File: src/rtl/jtframe_clkmon_pkg.sv
// ============================================================================
// Module   : jtframe_clkmon_pkg
// Brief    : Shared types and bound helpers for the clock monitor
// Revision : 1.0
// ============================================================================
`default_nettype none

package jtframe_clkmon_pkg;

  typedef enum logic [0:0] {
    UNLOCKED = 1'b0,
    LOCKED   = 1'b1
  } clkmon_state_e;

  // Lower tolerance bound, floored at zero so a wide TOL never wraps negative
  function automatic longint clkmon_lo_bound(input longint expected, input longint tol);
    longint lo;
    lo = (expected > tol) ? (expected - tol) : longint'(0);
    return lo;
  endfunction

  // Upper tolerance bound, clipped to what fits in a CW+1 bit comparison
  function automatic longint clkmon_hi_bound(input longint expected, input longint tol,
                                             input int cw);
    longint lim;
    longint hi;
    lim = (longint'(1) <<< (cw + 1)) - longint'(1);
    hi  = expected + tol;
    return (hi > lim) ? lim : hi;
  endfunction

endpackage

`default_nettype wire

File: src/rtl/jtframe_clkmon_sync.sv
// ============================================================================
// Module   : jtframe_clkmon_sync
// Brief    : Two-flop synchronizer followed by a rising-edge detector
// Revision : 1.0
// ============================================================================
`default_nettype none

module jtframe_clkmon_sync (
  input  logic clk,
  input  logic rst_n,
  input  logic din,
  output logic rise
);

  logic r_meta;
  logic r_sync;
  logic r_hist;

  always_ff @(posedge clk or negedge rst_n) begin
    if (!rst_n) begin
      r_meta <= 1'b0;
      r_sync <= 1'b0;
      r_hist <= 1'b0;
    end else begin
      r_meta <= din;
      r_sync <= r_meta;
      r_hist <= r_sync;
    end
  end

  assign rise = r_sync & ~r_hist;

endmodule

`default_nettype wire

File: src/rtl/jtframe_clkmon.sv
// ============================================================================
// Module   : jtframe_clkmon
// Brief    : Counts test-clock edges per window, classifies and debounces lock
// Revision : 1.0
// ============================================================================
`default_nettype none

module jtframe_clkmon
  import jtframe_clkmon_pkg::*;
#(
  parameter int WINDOW   = 1024,
  parameter int CW       = 16,
  parameter int EXPECTED = 256,
  parameter int TOL      = 2,
  parameter int NLOCK    = 4
) (
  input  logic          clk,
  input  logic          rst_n,
  input  logic          tclk,
  input  logic          clr,
  output logic [CW-1:0] count,
  output logic          count_vld,
  output logic          slow,
  output logic          fast,
  output logic          dead,
  output logic          locked,
  output logic          lost
);

  localparam int                c_ww       = $clog2(WINDOW);
  localparam logic [c_ww-1:0]   c_wlast    = c_ww'(WINDOW - 1);
  localparam int                c_sw       = $clog2(NLOCK + 1);
  localparam logic [c_sw-1:0]   c_nlock    = c_sw'(NLOCK);
  localparam logic [c_sw-1:0]   c_nlock_m1 = c_sw'(NLOCK - 1);
  localparam logic [CW:0]       c_lo       = (CW+1)'(clkmon_lo_bound(EXPECTED, TOL));
  localparam logic [CW:0]       c_hi       = (CW+1)'(clkmon_hi_bound(EXPECTED, TOL, CW));

  logic            w_rise;
  logic            w_wend;
  logic            w_ecnt_sat;
  logic [CW-1:0]   w_ecnt_nxt;
  logic [CW:0]     w_cmp;
  logic            w_slow;
  logic            w_fast;
  logic            w_dead;
  logic            w_good;

  logic [c_ww-1:0] r_wcnt;
  logic [CW-1:0]   r_ecnt;
  logic [CW-1:0]   r_count;
  logic            r_vld;
  logic            r_slow;
  logic            r_fast;
  logic            r_dead;

  clkmon_state_e   r_state;
  logic [c_sw-1:0] r_streak;
  logic            r_locked;
  logic            r_lost;

  jtframe_clkmon_sync u_sync (
    .clk   (clk),
    .rst_n (rst_n),
    .din   (tclk),
    .rise  (w_rise)
  );

  // An edge landing on the window-end cycle belongs to the closing window
  assign w_wend     = (r_wcnt == c_wlast);
  assign w_ecnt_sat = &r_ecnt;
  assign w_ecnt_nxt = (w_rise && !w_ecnt_sat) ? (r_ecnt + CW'(1)) : r_ecnt;

  assign w_cmp  = {1'b0, w_ecnt_nxt};
  assign w_slow = (w_cmp < c_lo);
  assign w_fast = (w_cmp > c_hi);
  assign w_dead = (w_ecnt_nxt == '0);
  assign w_good = !w_slow && !w_fast;

  always_ff @(posedge clk or negedge rst_n) begin
    if (!rst_n) begin
      r_wcnt  <= '0;
      r_ecnt  <= '0;
      r_count <= '0;
      r_vld   <= 1'b0;
      r_slow  <= 1'b0;
      r_fast  <= 1'b0;
      r_dead  <= 1'b0;
    end else if (clr) begin
      // Results of the previous window stay visible across a restart
      r_wcnt  <= '0;
      r_ecnt  <= '0;
      r_vld   <= 1'b0;
    end else begin
      r_vld <= 1'b0;
      if (w_wend) begin
        r_wcnt  <= '0;
        r_ecnt  <= '0;
        r_count <= w_ecnt_nxt;
        r_vld   <= 1'b1;
        r_slow  <= w_slow;
        r_fast  <= w_fast;
        r_dead  <= w_dead;
      end else begin
        r_wcnt  <= r_wcnt + c_ww'(1);
        r_ecnt  <= w_ecnt_nxt;
      end
    end
  end

  always_ff @(posedge clk or negedge rst_n) begin
    if (!rst_n) begin
      r_state  <= UNLOCKED;
      r_streak <= '0;
      r_locked <= 1'b0;
      r_lost   <= 1'b0;
    end else if (clr) begin
      r_state  <= UNLOCKED;
      r_streak <= '0;
      r_locked <= 1'b0;
      r_lost   <= 1'b0;
    end else begin
      r_lost <= 1'b0;
      if (w_wend) begin
        case (r_state)
          UNLOCKED: begin
            if (!w_good) begin
              r_streak <= '0;
            end else if (r_streak == c_nlock_m1) begin
              r_streak <= c_nlock;
              r_state  <= LOCKED;
              r_locked <= 1'b1;
            end else begin
              r_streak <= r_streak + c_sw'(1);
            end
          end
          LOCKED: begin
            if (!w_good) begin
              r_state  <= UNLOCKED;
              r_streak <= '0;
              r_locked <= 1'b0;
              r_lost   <= 1'b1;
            end
          end
          default: begin
            r_state  <= UNLOCKED;
            r_streak <= '0;
            r_locked <= 1'b0;
          end
        endcase
      end
    end
  end

  assign count     = r_count;
  assign count_vld = r_vld;
  assign slow      = r_slow;
  assign fast      = r_fast;
  assign dead      = r_dead;
  assign locked    = r_locked;
  assign lost      = r_lost;

endmodule

`default_nettype wire

File: config.mk
export PLATFORM = ihp-sg13g2
export DESIGN_NAME = jtframe_clkmon
export DESIGN_NICKNAME = d
export VERILOG_FILES = /design/src/rtl/jtframe_clkmon_pkg.sv /design/src/rtl/jtframe_clkmon_sync.sv /design/src/rtl/jtframe_clkmon.sv
export SDC_FILE = /design/constraint.sdc
export NUM_CORES = 1
export LEC_CHECK = 0
export BUFFER_PORTS_ARGS = -buffer_cell sg13g2_buf_2
export CORE_UTILIZATION = 45
export CTS_CLUSTER_DIAMETER = 150
export DETAILED_ROUTE_END_ITERATION = 8
export PLACE_DENSITY = 0.68
export SETUP_SLACK_MARGIN = 0.15
export SYNTH_ARGS = -nofsm -noshare
export SYNTH_HDL_FRONTEND = slang
export SYNTH_SLANG_ARGS = --single-unit
export TNS_END_PERCENT = 50
File: constraint.sdc
create_clock -name clk -period 1.12 [get_ports clk]
set_input_delay 0.056 -clock clk [delete_from_list [all_inputs] [get_ports clk]]
set_output_delay 0.056 -clock clk [all_outputs]
set_load 0.01 [all_outputs]
==> results of run 1 <==
==> stage by stage <==
stage	total power, W	util [%]	area, µm²	std cells
floorplan	0.002734	-	4687	251
global placement	0.002787	53.28	5278	321
detailed placement	0.002789	53.28	5278	321
CTS	0.003551	56.79	5626	348
global route	0.003637	58.06	5752	354
finish	0.003528	58.06	5752	354
==> state kept, by name, summed over array words and instances (netlist names), 3 cells and up <==
register and cells:
count 16, r_ecnt 16, r_streak 3, r_wcnt 10
==> cell families (layout without fill, tap and decap cells) <==
kind of cell / after synthesis / in the layout / synth area share [%]
xor gates and xnor gates: 19 / 19 / 5.970
and+or+nand+nor: 125 / 125 / 24.19
buffers and inverters: 18 / 121 / 3.221
DFF: 55 / 55 / 58.33
muxes: 5 / 5 / 1.964
AOI/OAI and AO/OA: 29 / 29 / 6.324
==> cells in the mapped netlist (2+ instances only) <==
master and instances:
nor4_1 7, nand3b_1 2, mux2_1 5, or2_1 4
nor3_1 9, and3_1 2, inv_1 8, nor2_1 28
a21oi_1 3, and4_1 2, nor4_2 2, nand4_1 9
nor2b_1 5, nand2b_1 2, and2_1 3, xnor2_1 14
buf_2 2, o21ai_1 20, xor2_1 5, buf_4 4
a221oi_1 3, buf_1 4, dfrbpq_1 55, nand2_1 35
nand3_1 11, a21o_1 2
==> critical path, cell delays in order, from the launching register on <==
cell and delay [ns]:
dfrbpq_2 0.20, nand4_1 0.15, buf_1 0.10, or3_2 0.23
buf_1 0.09, nor2_2 0.05, mux2_1 0.17, mux2_1 0.12
==> power by group <==
part | internal [W] | switching [W] | total [W]
clock network | 0.000349 | 0.000424 | 0.000773
logic | 0.0000320 | 0.0000566 | 0.0000886
registers | 0.00266 | 0.00000588 | 0.00267
total | 0.00304 | 0.000486 | 0.00353
==> final cells by class <==
cell class / count / area (µm²) / area share (%)
flip-flops and latches: 55 / 2711 / 47.13
multi-input cells: 178 / 1925 / 33.47
repair buffers: 98 / 898.1 / 15.62
clock buffers: 14 / 166.9 / 2.902
inverters: 8 / 45.36 / 0.7886
clock inverters: 1 / 5.443 / 0.09464
==> what timing repair did <==
item | 4_1_cts | 5_1_grt
setup buffers | 11 | 6
gates resized for setup | 17 | 15
pin swaps | 34 | 33
endpoints found under the setup margin | 44 | 46
hold endpoints to repair | 1 | 0
hold buffers | 1 | 0
==> worst max-delay path by stage <==
| stage | from | end | slack, ns |
|---|---|---|---|
| floorplan | r_ecnt[3] | count[10] | -0.05 |
| CTS | r_ecnt[5] | r_ecnt[8] | -0.09 |
| finish | r_ecnt[5] | count[9] | -0.1 |
| global placement | r_ecnt[3] | count[14] | -0.03 |
| global route | r_ecnt[3] | r_streak[0] | -0.17 |
| detailed placement | r_ecnt[3] | count[8] | -0.08 |
==> cell usage in the layout (no fill, tap or decap) <==
master / Yosys / routed
a21oi_1: 3 / 2
or3_1: 1 / 1
buf_1: 4 / 51
nor3_2: 1 / 7
and2_2: 0 / 2
dfrbpq_2: 0 / 9
or3_2: 1 / 1
nor4_1: 7 / 1
nor2b_1: 5 / 4
and2_1: 3 / 1
a21o_1: 2 / 2
o21ai_1: 20 / 20
dfrbpq_1: 55 / 46
nand4_1: 9 / 9
a21oi_2: 1 / 2
nand3_1: 11 / 11
nand2_2: 0 / 3
or2_1: 4 / 4
and3_1: 2 / 2
nor3_1: 9 / 3
and4_1: 2 / 1
nor2b_2: 0 / 1
a221oi_1: 3 / 3
buf_4: 4 / 14
nor2_2: 0 / 4
nand2b_1: 2 / 2
inv_2: 0 / 1
xnor2_1: 14 / 14
buf_2: 2 / 42
mux2_1: 5 / 5
nor2_1: 28 / 24
buf_8: 0 / 4
nand3b_1: 2 / 2
dlygate4sd3_1: 0 / 1
and4_2: 0 / 1
or2_2: 1 / 1
nand2_1: 35 / 32
nor4_2: 2 / 8
xor2_1: 5 / 5
inv_1: 8 / 8
==> metal layers <==
metal | share of wire (%) | global-route usage [%] | vias to the layer above
Metal1 | - | - | 1110
Metal2 | 55 | 16.24 | 907
Metal3 | 43 | 8.951 | 32
Metal4 | 2.4 | 0 | 0
Metal5 | 0 | 0 | -
==> flow_summary_export.csv, run 1 <==
group,metric,value,unit
outcome,status,"finished, violations left",
outcome,violations,"negative setup slack",
worst_setup_path,reg2reg_to,"count[9]",
timing,worst_slew_pin_slew,0.2438,ns
timing,rsz0062_at_grt,"yes",
cts,path_clk_slew,0.05,ns
floorplan,io_pins,26,
worst_setup_path,ff2ff_path_depth,7,
worst_setup_path,crit_fanout,6,
min_path,holdCritPathClass,"in -> async",
finish,area_delta_synth_final,24.51,%
global_routing,grt_pass1_vias,2138,
synthesis,synth-seq-cells,55,
timing,clock-skew-final,0.008425,ns
cts,root_buffer,"buf_4",
timing,setup_tns,-1.446,ns
worst_setup_path,arrival,1.35,ns
synthesis,ys_warn_count,1,
worst_setup_path,worstPathRequired,1.25,ns
global_routing,overflow,0,
worst_setup_path,worstSetupPathType,"reg -> reg",
floorplan,fp.coreArea,9907,µm²
detailed_routing,wl_metal4,189,µm
detailed_routing,drc,0,
placement,place_ws,-0.07979,ns
finish,finalNetCount,354,
floorplan,initial_core_util,46.63,%
floorplan,die_h,136.3,µm
worst_setup_path,reg2reg_slack,-0.1,ns
global_routing,grt_max_degree,9,
synthesis,synth_cell_types,31,
worst_setup_path,reg2reg_from,"r_ecnt[5]",
detailed_routing,wl,7857,µm
global_routing,grt.total_usage,6.082,%
placement,portBuffers,25,
timing,fin_ws,-0.09707,ns
cts,cts.sinks,55,
synthesis,synthFlopType,"dfrbpq_1",
synthesis,syn_nets,255,
worst_setup_path,cp-end-kind,"register",
global_routing,antenna_found_initial,0,
timing,fin_crit_sh,108.7,%
job,max_cap_violations,0,
synthesis,synth_cells,251,
finish,diodes,0,
synthesis,syn_area,4619,µm²
timing,slew_headroom,90.28,%
synthesis,ys_seq_area_share,58.33,%
cts,clk_latency,0.24,ns
timing,finalHoldViolCount,0,
synthesis,synth_top_cell_area_share,58.33,%
worst_setup_path,crit_path_start_kind,"register",
power_and_ir_drop,max-vdd-ir-drop,6288,µV
detailed_routing,viasPerCell,5.788,
detailed_routing,dr_total_vias,2049,
floorplan,placementRows,26,
timing,fin_crit,1.217,ns
detailed_routing,antenna_left,0,
detailed_routing,wl_per_cell,22.19,µm
detailed_routing,drtIter0Drc,193,
power_and_ir_drop,leakagePower,291.9,nW
timing,drv_fanout,0,
detailed_routing,dr.pass1.iters,4,
cts,clk_path_buf_depth,2,
timing,hold_slack,0.04508,ns
cts,cts_max_level,3,
cts,numCtsBuffers,9,
floorplan,tapCellCount,0,
synthesis,yosys-top-cells-area,"dfrbpq_1 (58%), nand2_1 (5.5%), nor2_1 (4.4%), xnor2_1 (4.4%), o21ai_1 (3.9%)",
floorplan,fp.dieArea,18580,µm²
timing,timing.fmax,0.8216,GHz
detailed_routing,wl_metal3,3343,µm
synthesis,synth_area_leader_cell,"dfrbpq_1",
synthesis,avgSynthCellArea,18.40,µm²
timing,setup_violations,34,
finish,n_fill_cell,519,
placement,gp_congestion,0.4539,
cts,cts_tree,"built",
global_routing,grt_pass1_wl,12790,µm
detailed_routing,wl_metal2,4324,µm
timing,drv_slew,0,
placement,post-dp-hpwl,5680,µm
finish,layout-drive-gt1-share,28.25,%
power_and_ir_drop,power_density,613.4,nW/µm²
floorplan,die_w,136.3,µm
No activity file was read; power rests on OpenSTA's default activity.
==> inputs of run 2 (changes only) <==
CELL_PAD_IN_SITES_DETAIL_PLACEMENT = 0   (was default)
CELL_PAD_IN_SITES_GLOBAL_PLACEMENT = 2   (was default)
CORE_UTILIZATION = 36   (was 45)
PLACE_DENSITY = default   (was 0.68)
PLACE_DENSITY_LB_ADDON = 0.2   (was default)
==> flow_summary_export.csv, run 2 (synthesis results as in run 1) <==
group,metric,value,unit
detailed_routing,antenna_left,0,
timing,worst_slew_pin_slew,0.2192,ns
outcome,violations,"negative setup slack",
placement,gp_congestion,0.4657,
cts,cts_max_level,3,
worst_setup_path,worstPathRequired,1.25,ns
floorplan,io_pins,26,
detailed_routing,drtIter0Drc,85,
detailed_routing,drc,0,
floorplan,tapCellCount,0,
worst_setup_path,ff2ff_path_depth,9,
global_routing,grt.total_usage,5.483,%
worst_setup_path,cp-end-kind,"register",
detailed_routing,viasPerCell,5.664,
global_routing,grt_pass1_wl,13550,µm
global_routing,overflow,0,
timing,finalHoldViolCount,0,
timing,clock-skew-final,0.007116,ns
finish,postLayoutCoreUtil,46.56,%
finish,n_fill_cell,741,
min_path,holdCritPathClass,"in -> async",
timing,rsz0062_at_grt,"yes",
global_routing,grt_max_degree,9,
finish,final_common_cell,"buf_1",
finish,area_delta_synth_final,24.63,%
finish,diodes,0,
finish,finalNetCount,356,
floorplan,placementRows,29,
power_and_ir_drop,p_total,0.003543,W
cts,clk_path_buf_depth,2,
worst_setup_path,crit_path_start_kind,"register",
timing,fin_crit,1.231,ns
worst_setup_path,worstSetupPathType,"reg -> reg",
global_routing,grt_pass1_vias,2178,
timing,drv_fanout,0,
floorplan,fp.dieArea,21990,µm²
timing,drv_slew,0,
finish,mostFrequentLayoutCells,"buf_1 (55), dfrbpq_1 (47), buf_2 (39)",
detailed_routing,dr_total_vias,2022,
cts,numCtsBuffers,9,
floorplan,fp.coreArea,12370,µm²
timing,fin_ws,-0.1107,ns
floorplan,initial_core_util,37.36,%
cts,cts.sinks,55,
power_and_ir_drop,leakagePower,437.8,nW
detailed_routing,wl_per_cell,22.50,µm
timing,fin_crit_sh,109.9,%
timing,timing.fmax,0.8126,GHz
power_and_ir_drop,max-vdd-ir-drop,4697,µV
placement,post-dp-hpwl,6013,µm
placement,portBuffers,25,
worst_setup_path,crit_fanout,3,
floorplan,die_w,148.3,µm
timing,slew_headroom,91.26,%
floorplan,die_h,148.3,µm
cts,root_buffer,"buf_4",
cts,clk_latency,0.24,ns
detailed_routing,wl,8031,µm
worst_setup_path,arrival,1.36,ns
cts,cts_tree,"built",
detailed_routing,dr.pass1.iters,4,
timing,setup_violations,35,
job,max_cap_violations,0,
finish,layout-drive-gt1-share,26.89,%
outcome,status,"finished, violations left",
power_and_ir_drop,power_density,615.4,nW/µm²
cts,path_clk_slew,0.05,ns
global_routing,antenna_found_initial,0,
run 2: cell types whose count changed in the layout (fill, tap and decap cells not counted), sizes merged:
cell  delta
buf      +3
run 2: per-layer routing:
metal	vias to the layer above	wire (µm)	global-route usage, %
Metal1	1108	-	-
Metal2	892	4389	14.04
Metal3	22	3552	8.518
Metal4	0	88	0
Metal5	-	0	0
run 2: final timing paths:
kind                          startpoint            end  slack [ns]
max in group asynchronous          rst_n      r_ecnt[2]        0.69
min in group clk                     clr         locked        0.08
setup / recovery               r_ecnt[2]       count[0]       -0.11
setup reg to reg               r_ecnt[2]       count[0]       -0.11
hold reg to reg            u_sync.r_meta  u_sync.r_sync        0.19
hold / removal                     rst_n     r_ecnt[13]        0.06
run 2: critical path, cell delays in order, from the launching register on:
cell and delay, ns:
dfrbpq_2 0.19, buf_2 0.07, nand4_1 0.14, buf_2 0.13, nor4_2 0.15, buf_1 0.11, buf_2 0.08, a21oi_2 0.07
nor3_2 0.10, a21o_1 0.08
run 2: repair_timing:
action,CTS,global route
endpoints found under the hold margin,1,0
resized for setup,19,8
endpoints found under the setup margin,45,45
hold buffers,1,0
setup buffers,7,3
pin swaps,28,29
run 2: final cells by class:
| type | count | area (µm²) | share of cell area (%) |
|---|---|---|---|
| inverter | 8 | 45.36 | 0.7879 |
| clock buffer | 15 | 174.2 | 3.026 |
| multi-input combinational | 178 | 1911 | 33.19 |
| sequential | 55 | 2709 | 47.05 |
| clock inverter | 1 | 5.443 | 0.09455 |
| timing repair buffer | 100 | 912.6 | 15.85 |
run 2: per-stage QoR:
stage | hold WS [ns] | std cells | area, µm² | setup slack [ns] | TNS, ns
2_1_floorplan | 0.08823 | 251 | 4687 | -0.04865 | -0.4916
3_3_place_gp | 0.1494 | 330 | 5358 | -0.09701 | -1.527
3_5_place_dp | 0.1481 | 330 | 5358 | -0.1008 | -2.059
4_1_cts | 0.06236 | 354 | 5714 | -0.1118 | -2.180
5_1_grt | 0.05305 | 357 | 5757 | -0.1964 | -5.458
6_report | 0.06047 | 357 | 5757 | -0.1107 | -1.700
run 2: power breakdown:
| group | internal, W | switching, W |
|---|---|---|
| Combinational | 0.0000340 | 0.0000578 |
| Sequential | 0.00266 | 0.00000549 |
| Clock | 0.000359 | 0.000426 |
| Total | 0.00305 | 0.000489 |
==> inputs of run 3 (changes only) <==
CORE_ASPECT_RATIO = 2   (was default)
==> flow_summary_export.csv, run 3 (synthesis results as in run 1) <==
group,metric,value,unit
floorplan,tapCellCount,0,
timing,fin_ws,-0.1668,ns
finish,n_fill_cell,786,
cts,cts_max_level,3,
detailed_routing,wl_metal3,3016,µm
job,max_cap_violations,0,
timing,fin_crit_sh,114.9,%
outcome,status,"finished, violations left",
placement,portBuffers,25,
floorplan,fp.dieArea,22470,µm²
detailed_routing,dr_total_vias,2055,
detailed_routing,drc,0,
global_routing,overflow,0,
worst_setup_path,crit_fanout,5,
placement,gp_congestion,0.4598,
worst_setup_path,cp-endpoint,"count[10]",
timing,finalHoldViolCount,0,
timing,drv_slew,0,
timing,fin_crit,1.287,ns
detailed_routing,antenna_left,0,
worst_setup_path,worstSetupPathType,"reg -> reg",
detailed_routing,wl,8770,µm
power_and_ir_drop,leakagePower,449.1,nW
global_routing,grt_pass1_vias,2156,
cts,cts_tree,"built",
finish,diodes,0,
global_routing,grt_max_degree,9,
detailed_routing,top_layer_used,"Metal4",
placement,place_inst,334,
finish,multiInputGateArea,1871,µm²
floorplan,die_h,195.2,µm
worst_setup_path,reg2reg_from,"r_ecnt[2]",
global_routing,grt_pass1_wl,14180,µm
timing,clock-skew-final,0.003364,ns
detailed_routing,dr.pass1.iters,4,
floorplan,io_pins,26,
detailed_routing,wl_per_cell,24.36,µm
detailed_routing,wl_metal4,223,µm
worst_setup_path,worstPathRequired,1.18,ns
finish,final_common_cell,"buf_1",
timing,worst_slew_pin_slew,0.2492,ns
detailed_routing,drtIter0Drc,94,
timing,slew_headroom,90.06,%
timing,drv_fanout,0,
worst_setup_path,cp-end-kind,"register",
worst_setup_path,crit_path_start_kind,"register",
finish,layout-drive-gt1-share,24.17,%
finish,finalNetCount,360,
detailed_routing,wl_metal2,5530,µm
cts,clk_latency,0.18,ns
cts,clk_path_buf_depth,2,
timing,timing.fmax,0.7771,GHz
floorplan,die_w,115.1,µm
worst_setup_path,arrival,1.35,ns
cts,cts.sinks,55,
global_routing,antenna_found_initial,0,
floorplan,initial_core_util,36.52,%
finish,regArea,2705,µm²
outcome,violations,"negative setup slack",
min_path,holdCritPathClass,"in -> async",
worst_setup_path,reg2reg_to,"count[10]",
finish,mostFrequentLayoutCells,"buf_1 (59), dfrbpq_1 (49), buf_2 (36)",
cts,numCtsBuffers,9,
worst_setup_path,startpoint,"r_ecnt[2]",
power_and_ir_drop,power_density,665.6,nW/µm²
worst_setup_path,ff2ff_path_depth,8,
finish,area_delta_synth_final,26.39,%
timing,rsz0062_at_grt,"yes",
finish,layout.cells.non_filler,360,
timing,setup_violations,40,
floorplan,placementRows,42,
detailed_routing,viasPerCell,5.708,
cts,root_buffer,"buf_8",
worst_setup_path,reg2reg_slack,-0.17,ns
cts,path_clk_slew,0.03,ns
floorplan,fp.coreArea,12650,µm²
power_and_ir_drop,max-vdd-ir-drop,6560,µV
placement,post-dp-hpwl,6807,µm
power_and_ir_drop,p_total,0.003886,W
global_routing,grt.total_usage,5.808,%
## run 3: changes by cell type in the layout (fill, tap and decap cells not counted), sizes merged
cell	delta
buf	+3
## run 3: how the worst min path moves through the flow
stage | end | slack [ns] | startpoint
5_1_grt | r_streak[2] | 0.1 | rst_n
3_3_place_gp | u_sync.r_meta | 0.15 | tclk
6_report | r_streak[2] | 0.11 | rst_n
3_5_place_dp | u_sync.r_meta | 0.15 | tclk
4_1_cts | r_streak[2] | 0.1 | rst_n
2_1_floorplan | u_sync.r_meta | 0.09 | tclk
## run 3: worst max-delay path: stages (launching register included)
cell and delay (ns):
dfrbpq_2 0.18, buf_2 0.07, nand4_1 0.11, buf_2 0.11, or3_2 0.22, buf_1 0.09, nor3_2 0.09, mux2_1 0.19
mux2_1 0.11
## run 3: report_power, final
| part | switching [W] | internal (W) | total [W] |
|---|---|---|---|
| clock | 0.000475 | 0.000645 | 0.00112 |
| sequential | 0.00000598 | 0.00267 | 0.00268 |
| combinational | 0.0000571 | 0.0000304 | 0.0000876 |
## run 3: per-stage QoR
step | utilization [%] | area, µm² | setup WS (ns) | setup TNS, ns | hold WS [ns]
after floorplan | - | 4687 | -0.04865 | -0.4916 | 0.08823
after global placement | 42.87 | 5423 | -0.1679 | -2.466 | 0.1482
after detailed placement | 42.87 | 5423 | -0.1500 | -2.209 | 0.1481
after CTS | 45.64 | 5773 | -0.1405 | -3.275 | 0.09826
after global routing | 46.16 | 5839 | -0.2439 | -7.248 | 0.09794
final | 46.16 | 5839 | -0.1668 | -3.781 | 0.1072
## run 3: cell type report
class | count | share of cell area (%)
Sequential cell | 55 | 46.33
Multi-Input combinational cell | 178 | 32.04
Timing Repair Buffer | 104 | 16.44
Clock buffer | 14 | 4.257
Inverter | 8 | 0.8390
Clock inverter | 1 | 0.09323
## run 3: metal layers
metal	global-route usage, %	vias to the layer above
Metal2	16.67	898
Metal4	0	0
Metal1	-	1123
Metal5	0	-
Metal3	7.347	34
## run 3: repair_timing
action,CTS,global route
endpoints found under the hold margin,1,0
setup buffers,7,3
gates cloned,0,0
pin swaps,12,18
setup endpoints to repair,45,45
gates resized for setup,6,11
hold buffers,1,0
